<file path="config.mk">
export PLATFORM = asap7
export DESIGN_NAME = fsm_stim_sig
export DESIGN_NICKNAME = d
export VERILOG_FILES = /design/src/rtl/fsm_stim_sig.sv
export SDC_FILE = /design/constraint.sdc
export NUM_CORES = 1
export LEC_CHECK = 0
export ABC_AREA = 0
export BUFFER_PORTS_ARGS = -buffer_cell BUFx4_ASAP7_75t_R
export CORE_AREA = 1.2 1.2 12 12.2
export CORNER = TC
export CTS_BUF_LIST = BUFx16f_ASAP7_75t_R
export CTS_CLUSTER_DIAMETER = 20
export DETAILED_ROUTE_END_ITERATION = 12
export DIE_AREA = 0 0 13.2 13.4
export PLACE_DENSITY = 0.73
export SLEW_MARGIN = 20
export SYNTH_ARGS = -nofsm -noshare
export SYNTH_HDL_FRONTEND = slang
export SYNTH_SLANG_ARGS = --single-unit
</file>
<file path="constraint.sdc">
# times in ps, capacitances in fF
create_clock -name clk -period 385 [get_ports clk]
set_clock_uncertainty 15 [all_clocks]
set_input_delay 19.25 -clock clk [delete_from_list [all_inputs] [get_ports clk]]
set_output_delay 19.25 -clock clk [all_outputs]
set_load 1 [all_outputs]
</file>
<file path="src/rtl/fsm_stim_sig.sv">
// Stimulus driver (LFSR -> x_out) and 20-bit MISR response compactor for the benchmark controller FSMs.
// Define ACTIVITY_CNT_EN to add active_cnt, a count of RUN cycles with nonzero y_in.
module fsm_stim_sig #(
  parameter int          NUM_CYCLES  = 256,
  parameter logic [15:0] SEED        = 16'hACE1,
  parameter int          DUT_RST_CYC = 2
) (
  input  logic        clk,
  input  logic        rst,
  input  logic        start,
  input  logic        seed_load,
  input  logic [15:0] seed_in,
  output logic [4:0]  x_out,
  output logic        dut_rst,
  input  logic [19:0] y_in,
  output logic        busy,
  output logic        done,
  output logic [19:0] signature,
  output logic [15:0] cycles_run
`ifdef ACTIVITY_CNT_EN
  ,
  output logic [15:0] active_cnt
`endif
);

  typedef enum logic [1:0] {S_IDLE, S_RESET_DUT, S_RUN, S_DONE} state_t;

  localparam logic [15:0] LAST_RUN = 16'(NUM_CYCLES - 1);
  localparam logic [3:0]  LAST_RST = 4'(DUT_RST_CYC - 1);

  state_t      state_q, state_d;
  logic [15:0] lfsr_q, lfsr_d;
  logic [19:0] misr_q, misr_d;
  logic [15:0] cyc_q, cyc_d;
  logic [3:0]  rcnt_q, rcnt_d;
  logic [4:0]  x_last_q, x_last_d;
  logic        dut_rst_q, dut_rst_d;
`ifdef ACTIVITY_CNT_EN
  logic [15:0] act_q, act_d;
`endif

  always_ff @(posedge clk or posedge rst) begin
    if (rst) begin
      state_q   <= S_IDLE;
      lfsr_q    <= SEED;
      misr_q    <= '0;
      cyc_q     <= '0;
      rcnt_q    <= '0;
      x_last_q  <= '0;
      dut_rst_q <= 1'b0;
`ifdef ACTIVITY_CNT_EN
      act_q     <= '0;
`endif
    end else begin
      state_q   <= state_d;
      lfsr_q    <= lfsr_d;
      misr_q    <= misr_d;
      cyc_q     <= cyc_d;
      rcnt_q    <= rcnt_d;
      x_last_q  <= x_last_d;
      dut_rst_q <= dut_rst_d;
`ifdef ACTIVITY_CNT_EN
      act_q     <= act_d;
`endif
    end
  end

  always_comb begin
    state_d  = state_q;
    lfsr_d   = lfsr_q;
    misr_d   = misr_q;
    cyc_d    = cyc_q;
    rcnt_d   = rcnt_q;
    x_last_d = x_last_q;
`ifdef ACTIVITY_CNT_EN
    act_d    = act_q;
`endif
    case (state_q)
      S_IDLE, S_DONE: begin
        // A zero seed would lock the LFSR at zero, so fall back to SEED.
        if (seed_load) lfsr_d = (seed_in == 16'h0) ? SEED : seed_in;
        if (start) begin
          state_d = S_RESET_DUT;
          rcnt_d  = '0;
          misr_d  = '0;
          cyc_d   = '0;
`ifdef ACTIVITY_CNT_EN
          act_d   = '0;
`endif
        end
      end
      S_RESET_DUT: begin
        if (rcnt_q == LAST_RST) state_d = S_RUN;
        else                    rcnt_d  = rcnt_q + 4'd1;
      end
      S_RUN: begin
        misr_d   = {misr_q[18:0], misr_q[19] ^ misr_q[16]} ^ y_in;
        lfsr_d   = {lfsr_q[14:0], lfsr_q[15] ^ lfsr_q[13] ^ lfsr_q[12] ^ lfsr_q[10]};
        x_last_d = lfsr_q[4:0];
        if (cyc_q != 16'hFFFF) cyc_d = cyc_q + 16'd1;
`ifdef ACTIVITY_CNT_EN
        if ((y_in != 20'h0) && (act_q != 16'hFFFF)) act_d = act_q + 16'd1;
`endif
        if (cyc_q == LAST_RUN) state_d = S_DONE;
      end
      default: state_d = S_IDLE;
    endcase
    dut_rst_d = (state_d == S_RESET_DUT);
  end

  // DONE shows the last applied stimulus, not the already-advanced LFSR.
  always_comb begin
    x_out = 5'h0;
    case (state_q)
      S_RESET_DUT, S_RUN: x_out = lfsr_q[4:0];
      S_DONE:             x_out = x_last_q;
      default:            x_out = 5'h0;
    endcase
  end

  assign dut_rst    = dut_rst_q;
  assign busy       = (state_q == S_RESET_DUT) || (state_q == S_RUN);
  assign done       = (state_q == S_DONE);
  assign signature  = misr_q;
  assign cycles_run = cyc_q;
`ifdef ACTIVITY_CNT_EN
  assign active_cnt = act_q;
`endif

endmodule

</file>
==> results of run 1 <==
==> cell usage after synthesis (all sizes together) <==
cell type / instances / area share, %
OR5: 2 / 0.41
AOI211: 1 / 0.31
OA221: 1 / 0.41
OAI21: 6 / 1.2
AO31: 8 / 3.3
AO211: 5 / 2.0
NOR2: 17 / 2.6
AO32: 22 / 4.5
OA31: 1 / 0.38
AO21: 16 / 2.5
MAJ: 5 / 1.2
XOR2: 2 / 0.56
OA21: 5 / 0.90
OA211: 12 / 2.5
OA22: 2 / 0.51
AO221: 10 / 2.6
AND3: 11 / 1.7
OR2: 2 / 0.31
XNOR2: 23 / 6.5
OR4: 10 / 1.8
INV: 53 / 4.1
AND5: 2 / 0.41
BUF: 26 / 3.8
AND2: 14 / 2.1
TIEHI: 1 / 0.077
NOR3: 3 / 0.84
NAND2: 14 / 2.1
OR3: 13 / 2.0
AOI21: 16 / 3.3
DFFASRHQN: 64 / 43
AND4: 5 / 0.90
OAI22: 6 / 1.5
==> flip-flops by register name, summed over array words and instances (netlist names) <==
| register | count |
|---|---|
| x_last_q | 5 |
| lfsr_q | 16 |
| signature | 20 |
| rcnt_q | 4 |
| dut_rst | 1 |
| state_q | 2 |
| cycles_run | 16 |
==> kinds of logic (layout without fill, tap and decap cells) <==
family / Yosys count / count (layout)
xor gates and xnor gates: 25 / 25
and+or+nand+nor: 93 / 93
AOI/OAI and AO/OA: 111 / 111
buffers and inverters: 79 / 164
other: 1 / 64
adders and majority gates: 5 / 5
DFF: 64 / 64
==> final cells by class <==
type,count,area (um2),share of cell area [%]
multi-input cells,234,28.15,38.72
tie cells,64,2.799,3.850
well taps,80,2.333,3.208
repair buffers,96,9.594,13.19
flip-flops and latches,64,24.26,33.37
clock buffers,9,2.887,3.970
inverters,53,2.333,3.208
clock inverters,6,0.3499,0.4813
==> worst max-delay path by stage <==
| stage | startpoint | to | slack (ps) | depth (start not counted) |
|---|---|---|---|---|
| final | state_q[0] | x_out[4] | 22 | 5 |
| after global routing | state_q[0] | x_out[4] | 10 | 5 |
| after CTS | state_q[0] | x_out[4] | 25 | 5 |
| after detailed placement | cycles_run[8] | cycles_run[3] | 42 | 4 |
| after global placement | cycles_run[8] | cycles_run[3] | 49 | 4 |
| after floorplan | cycles_run[3] | cycles_run[3] | 81 | 7 |
==> cells in the final DEF, fill, tap and decap left out, drive strengths merged, types with 3 or more instances in the layout <==
cell type,synthesis,final
NOR3,3,3
AND3,11,11
BUF,26,105
AO21,16,16
DFFASRHQN,64,64
OR3,13,13
AND4,5,5
AOI21,16,16
OR4,10,10
AO211,5,5
INV,53,59
AO221,10,10
AND2,14,14
NAND2,14,14
OA211,12,12
TIEHI,1,64
OA21,5,5
NOR2,17,17
OAI22,6,6
XNOR2,23,23
OAI21,6,6
AO32,22,22
AO31,8,8
MAJ,5,5
==> worst max-delay path, cell delays in order (launching register included) <==
cell and delay (ps):
DFFASRHQNx1 97, INVx1 25, BUFx3 39, NAND2x1 58
OAI22x1 26, BUFx4 33
==> power by group <==
group          internal, mW  switching [mW]  leakage (nW)  total, mW
sequential            0.208          0.0231          11.3      0.231
combinational         0.134          0.0640          47.9      0.198
clock                 0.163          0.0874          4.91      0.251
total                 0.505           0.175          64.2      0.680
==> per-layer routing <==
metal / GRT usage (%) / share of wire (%)
M3: 16.12 / 48
M7: 0 / 0
M2: 20.27 / 39
M5: 3.393 / 4.8
M6: 0 / 0
M4: 2.120 / 8.8
==> through the flow <==
stage,utilization (%),cells,instance area [um2],hold slack (ps),setup slack [ps]
final,62.65,606,72.71,2.461,21.72
after global routing,62.65,606,72.71,4.466,9.849
after CTS,62.65,606,72.71,1.851,25.24
after detailed placement,59.80,590,69.40,42.99,42.10
after global placement,59.80,590,69.40,41.81,49.47
after floorplan,-,441,59.72,13.45,81.00
==> repair_timing <==
item / in CTS / in global routing
endpoints found under the setup margin: 0 / 0
setup buffers: 0 / 0
hold buffers: 1 / 0
hold endpoints to repair: 1 / 0
==> out/metrics.cfg, run 1 <==
[outcome]
status = complete, no violations

[floorplan]
io_pins = 84
dieArea_um2 = 176.9
fp.dieW_um = 13.20
row_count = 40
start_util_pct = 49.08
chipHeight_um = 13.40
core_um2 = 116.1

[detailed_routing]
totalWireLength_mm = 1.218
drc_errors = 0
m4WireLength_um = 107
drt-initial-drc-count = 133
wl_m2_um = 470
routedWlPerCell_um = 2.010
routed_via_density = 7.083
via_count = 4292
wl_m3_um = 580
drtAntennaViolNets = 0
firstDrtPassIters = 3

[setup_path]
critical_path_class = flop to primary output
reg2regPathDepth = 4
worstPathArrival_ps = 329
worst_setup_path_start_kind = flop
worst-path-max-fanout = 14
worst_r2r_startpoint = cycles_run[8]
critical_path_required_ps = 351
endpoint_kind = primary output
reg2reg_to = cycles_run[3]
r2r_slack_ps = 38

[global_routing]
grt_pass1_vias = 3997
overflow = 0
grt_use_total_pct = 8.524
grt_pass1_wl_mm = 1.963
grt_max_degree = 38

[synth]
synth-simple-area-share_pct = 15.33
syn_avg_cell_area_um2 = 0.1507
synth_xor_area_share_pct = 7.039
synth_seq_cells = 64
synth_comb_area_leader = compound AO/OA/AOI/OAI gates
synth.distinct_cells = 36
synth_fa_ha_area_share_pct = 1.152
synth_compound_area_share_pct = 25.90
yosysWarnings = 1
ys_seq_area_share_pct = 42.59
synthCells = 378
syn_area_um2 = 56.96

[layout]
layout.nets = 562
syn2layout_area_growth_pct = 27.64
drive_above_1_share_pct = 37.26
fill_cells = 631
diodes = 0

[timing]
final-setup-viol-count = 0
maxSlewHeadroom_pct = 42.17
tns_ps = 0
period_share_pct = 94.36
fmax_ghz = 2.753
fin_crit_ps = 363.3
worstMarginPinSlew_ps = 185.0
rsz0062_at_grt = false
hold_violations = 0
finalMaxSlewViolations = 0

[cts]
root_buffer = BUFx16f
cts_resized = 0
h-tree-depth = 3
numCtsBuffers = 9
clock-sinks = 64
cts.path.max_buffers = 2
cts.reportedPaths.clkPinSlew_ps = 10
clkLatencyLatePin_ps = 47
cts_tree = done

[run]
drv_cap = 0

[min_path]
hp-class = primary input to flop
hold_start = seed_in[3]
holdPathStages = 4
worstHoldEndpoint = lfsr_q[3]

[power]
peakVddDrop_v = 0.005671
finalPower_uw = 679.6
p_per_area_mw_per_mm2 = 9347
cellLeakagePower_nw = 64.16

[placement]
dp_hpwl_um = 889.7
io_buffer_count = 83
gp_congestion = 0.5094

No activity file was read; power rests on OpenSTA's default activity.
==> run 2: changes to the inputs <==
==> constraint.sdc (replaced) <==
# times in ps, capacitances in fF
create_clock -name clk -period 385 [get_ports clk]
set_clock_uncertainty 15 [all_clocks]
set_input_delay 115.5 -clock clk [delete_from_list [all_inputs] [get_ports clk]]
set_output_delay 115.5 -clock clk [all_outputs]
set_load 1 [all_outputs]
==> run 2 against run 1 <==
Effect of this change: fmax shrank 4.3%; sequential share of layout area down 0.60 points; total power is 0.30% higher; wire length grew 0.57%; non-clock buffer count up 11; flip-flop and latch count unchanged; core utilization rose by 1.2 points; critical path depth stayed put; design area rose by 1.8%; clock-buffer cell count unchanged.
==> out/metrics.cfg, run 2 (synthesized netlist as in run 1, its figures left out) <==
[outcome]
status = complete, no violations

[run]
drv_cap = 0

[layout]
final_common_cell = BUFx4
regArea_um2 = 24.26
syn2layout_area_growth_pct = 30.00
largest_register_ffs = 20
diodes = 0
layout_common_cells = 83 x BUFx4, 64 x DFFASRHQNx1, 64 x TIEHIx1
fill_cells = 595
layout.nets = 573
stdcell_count = 618
multi_input_comb_area_um2 = 28.21
drive_above_1_share_pct = 39.03

[setup_path]
crit_path_cell_trace = BUFx6f -> AND2x2 -> AO21x1 -> OAI22x1 -> BUFx4
critical_path_required_ps = 255
worst_setup_path_start_kind = flop
worstPathArrival_ps = 249
worst_r2r_startpoint = cycles_run[4]
critPathTopFamily = flip-flops
worst-path-max-fanout = 9
critical_path_class = flop to primary output
r2r_slack_ps = 36
cp.buffers_inverters = 2
crit_slowest_cell = DFFASRHQNx1
endpoint_kind = primary output
reg2reg_to = cycles_run[3]
max_stage_delay_ps = 78
reg2regPathDepth = 4

[power]
switching_power_uw = 176.2
p_sw_share_pct = 25.85
share_comb_of_total_power_pct = 29.1
cellLeakagePower_nw = 67.58
finalPower_uw = 681.6
p_per_area_mw_per_mm2 = 9205
clock_power_share_pct = 37.0
p_seq_share_pct = 33.9
peakVddDrop_v = 0.006250
intPower_uw = 505.3

[timing]
finalMaxSlewViolations = 0
period_share_pct = 98.57
fin_ws_ps = 5.509
fin_crit_ps = 379.5
fmax_ghz = 2.635
final-setup-viol-count = 0
worstMarginPinSlew_ps = 118.3
hold_violations = 0
rsz0062_at_grt = false
hold_slack_ps = 43.51
maxSlewHeadroom_pct = 63.04

[cts]
clkLatencyLatePin_ps = 47
clock-sinks = 64
cts.reportedPaths.clkPinSlew_ps = 10
root_buffer = BUFx16f
cts.path.max_buffers = 2
h-tree-depth = 3
cts_tree = done
numCtsBuffers = 9

[global_routing]
grt_pass1_wl_mm = 1.987
grt_max_degree = 27
grt_pass1_vias = 4010
overflow = 0
grt_use_total_pct = 8.564

[placement]
gp_congestion = 0.5280
dp_hpwl_um = 902.1
dp_cells = 593
io_buffer_count = 83
pre_cts_ws_ps = 39.74

[min_path]
hp-class = flop to flop
worstHoldEndpoint = x_last_q[0]
hold_start = x_last_q[0]
holdPathStages = 1

[floorplan]
fp.dieW_um = 13.20
row_count = 40
chipHeight_um = 13.40
dieArea_um2 = 176.9
start_util_pct = 49.08
core_um2 = 116.1
io_pins = 84

[detailed_routing]
firstDrtPassIters = 3
drt-initial-drc-count = 111
via_count = 4318
totalWireLength_mm = 1.225
drtAntennaViolNets = 0
routedWlPerCell_um = 1.982
drc_errors = 0
routed_via_density = 6.987

==> run 2: cell type report <==
type | count | share of cell area (%)
clock inverter | 7 | 0.5316
tie | 64 | 3.780
inverter | 53 | 3.190
timing repair buffer | 107 | 14.59
clock buffer | 9 | 3.898
sequential | 64 | 32.76
tap | 80 | 3.150
multi-input combinational | 234 | 38.10
==> run 2: power groups by stage <==
stage	Combinational, mW	Sequential, mW	Clock [mW]
after floorplan	0.121	0.231	0
after global placement	0.199	0.233	0
final	0.199	0.231	0.252
after global routing	0.208	0.233	0.261
after detailed placement	0.199	0.234	0
after CTS	0.200	0.231	0.253
==> run 2: through the flow <==
| stage | setup TNS, ps | cell area [um2] | utilization, % |
|---|---|---|---|
| finish | 0 | 74.05 | 63.81 |
| global route | 0 | 74.05 | 63.81 |
| CTS | -6.775 | 73.08 | 62.96 |
| detailed placement | 0 | 69.72 | 60.08 |
| global placement | 0 | 69.72 | 60.08 |
| floorplan | 0 | 59.73 | - |
==> run 2: worst max path at each step <==
stage | end | startpoint | depth (start not counted) | slack, ps
floorplan | busy | state_q[1] | 5 | 40
global placement | cycles_run[13] | state_q[1] | 5 | 46
detailed placement | cycles_run[13] | state_q[1] | 5 | 40
CTS | x_out[0] | state_q[0] | 4 | -3
global route | x_out[0] | state_q[0] | 5 | 0.4
finish | x_out[0] | state_q[0] | 5 | 6
==> run 2: timing repair <==
item / in CTS / in global routing
endpoints found under the setup margin: 6 / 5
hold buffers: 0 / 0
setup buffers: 0 / 9
resized for setup: 3 / 6
cloned: 0 / 0
==> run 2: metal layers <==
| metal | vias up | wire [um] | share of wire [%] | GRT usage (%) |
|---|---|---|---|---|
| M2 | 2392 | 486 | 40 | 20.54 |
| M7 | - | 0 | 0 | 0 |
| M6 | 0 | 0 | 0 | 0 |
| M1 | 1589 | - | - | - |
| M4 | 54 | 102 | 8.3 | 1.833 |
| M5 | 0 | 58 | 4.7 | 3.762 |
| M3 | 283 | 577 | 47 | 16.00 |
==> run 3: changes to the inputs <==
--- a/config.mk
+++ b/config.mk
@@ -14,6 +14,7 @@
 export DETAILED_ROUTE_END_ITERATION = 12
 export DIE_AREA = 0 0 13.2 13.4
 export PLACE_DENSITY = 0.73
+export RECOVER_POWER = 50
 export SLEW_MARGIN = 20
 export SYNTH_ARGS = -nofsm -noshare
 export SYNTH_HDL_FRONTEND = slang
==> run 3 against run 2 <==
Effect of this change: via count down 0.28%; largest power group unchanged; critical path depth did not move; critical path type unchanged; clock-buffer cell count unchanged; flip-flop and latch count is the same; sequential power is essentially flat; register-to-register slack about the same; sequential share of layout area hardly changed; wire length unchanged; combinational power about the same; core utilization fell by 0.050 points.
==> out/metrics.cfg, run 3 (synthesized netlist as in run 1, its figures left out) <==
[global_routing]
grt_pass1_vias = 4010
grt_use_total_pct = 8.564
grt_pass1_wl_mm = 1.987
overflow = 0
grt_max_degree = 27

[power]
peakVddDrop_v = 0.006249
cellLeakagePower_nw = 67.42
p_per_area_mw_per_mm2 = 9204
finalPower_uw = 681.0

[floorplan]
dieArea_um2 = 176.9
fp.dieW_um = 13.20
row_count = 40
start_util_pct = 49.08
core_um2 = 116.1
io_pins = 84
chipHeight_um = 13.40

[cts]
cts_hold_buf = 0
root_buffer = BUFx16f
numCtsBuffers = 9
cts.reportedPaths.clkPinSlew_ps = 10
h-tree-depth = 3
clock-sinks = 64
clkLatencyLatePin_ps = 47
cts.path.max_buffers = 2
cts_tree = done

[setup_path]
worst_r2r_startpoint = cycles_run[4]
critical_path_class = flop to primary output
reg2regPathDepth = 4
worst-path-max-fanout = 9
worstPathArrival_ps = 249
setup.worst_path.start = state_q[0]
reg2reg_to = cycles_run[3]
critical_path_required_ps = 255
r2r_slack_ps = 34
endpoint_kind = primary output
worst_setup_path_start_kind = flop

[timing]
fin_crit_ps = 379.5
fmax_ghz = 2.635
final-setup-viol-count = 0
finalMaxSlewViolations = 0
rsz0062_at_grt = false
hold_violations = 0
maxSlewHeadroom_pct = 31.05
fin_ws_ps = 5.529
worstMarginPinSlew_ps = 220.7
period_share_pct = 98.56

[detailed_routing]
via_count = 4306
drt-initial-drc-count = 113
routedWlPerCell_um = 1.982
routed_via_density = 6.968
drc_errors = 0
totalWireLength_mm = 1.225
drtAntennaViolNets = 0
firstDrtPassIters = 4

[layout]
final_common_cell = BUFx4
largest_register_ffs = 20
fill_cells = 596
layout.nets = 573
diodes = 0
post-route-cell-area_um2 = 73.99
final_util_pct = 63.76
drive_above_1_share_pct = 38.85
syn2layout_area_growth_pct = 29.90
layout_common_cells = 83 x BUFx4, 64 x DFFASRHQNx1, 64 x TIEHIx1

[min_path]
hold_start = x_last_q[0]
worstHoldEndpoint = x_last_q[0]
holdPathStages = 1
hp-class = flop to flop

[outcome]
status = complete, no violations

[run]
drv_cap = 0

[placement]
pre_cts_ws_ps = 39.74
io_buffer_count = 83
dpl_cell_area_um2 = 69.72
dp_hpwl_um = 902.1
gp_congestion = 0.5280

run 3: changes by cell type in the layout (fill, tap and decap cells not counted):
| cell | change |
|---|---|
| INVx2 | -1 |
| BUFx2 | +3 |
| BUFx3 | -3 |
| INVx1 | +1 |
run 3: layout make-up:
class,instances,area (um2),area share [%]
Multi-Input combinational cell,234,28.21,38.13
Sequential cell,64,24.26,32.79
Timing Repair Buffer,107,10.76,14.54
Clock buffer,9,2.887,3.901
Tie cell,64,2.799,3.783
Inverter,53,2.347,3.172
Tap cell,80,2.333,3.153
Clock inverter,7,0.3937,0.5320
run 3: metrics by stage:
step / cells / setup TNS [ps] / hold slack, ps
after floorplan: 441 / 0 / 40.11
final: 618 / 0 / 43.50
after detailed placement: 593 / 0 / 42.34
after CTS: 609 / -6.775 / 42.23
after global routing: 618 / 0 / 44.77
after global placement: 593 / 0 / 42.21
run 3: how the worst max path moves through the flow:
stage                endpoint  slack [ps]  depth (start not counted)
6_report             x_out[0]           6                          5
5_1_grt              x_out[0]         0.4                          5
4_1_cts              x_out[0]          -3                          4
3_5_place_dp   cycles_run[13]          40                          5
3_3_place_gp   cycles_run[13]          46                          5
2_1_floorplan            busy          40                          5
run 3: what timing repair did:
action,in CTS,in global routing
setup buffers,0,9
gates resized for setup,3,6
endpoints found under the setup margin,6,5
run 3: report_power, final:
group,internal [mW],total (mW),switching [mW],leakage (nW)
combinational,0.133,0.198,0.0648,51.2
sequential,0.208,0.231,0.0230,11.3
clock,0.164,0.252,0.0879,4.94
total,0.505,0.681,0.176,67.4
run 3: layer usage:
| metal | share of wire, % | track usage (%) | routed length, um |
|---|---|---|---|
| M2 | 39 | 20.54 | 483 |
| M3 | 47 | 16.00 | 580 |
| M4 | 8.4 | 1.833 | 103 |
| M5 | 4.7 | 3.762 | 58 |
| M6 | 0 | 0 | 0 |
| M7 | 0 | 0 | 0 |
run 3: critical path: stages, from the launching register on:
cell and delay [ps]:
DFFASRHQNx1 78, BUFx6f 33, AND2x2 21, AO21x1 24, OAI22x1 16, BUFx4 30
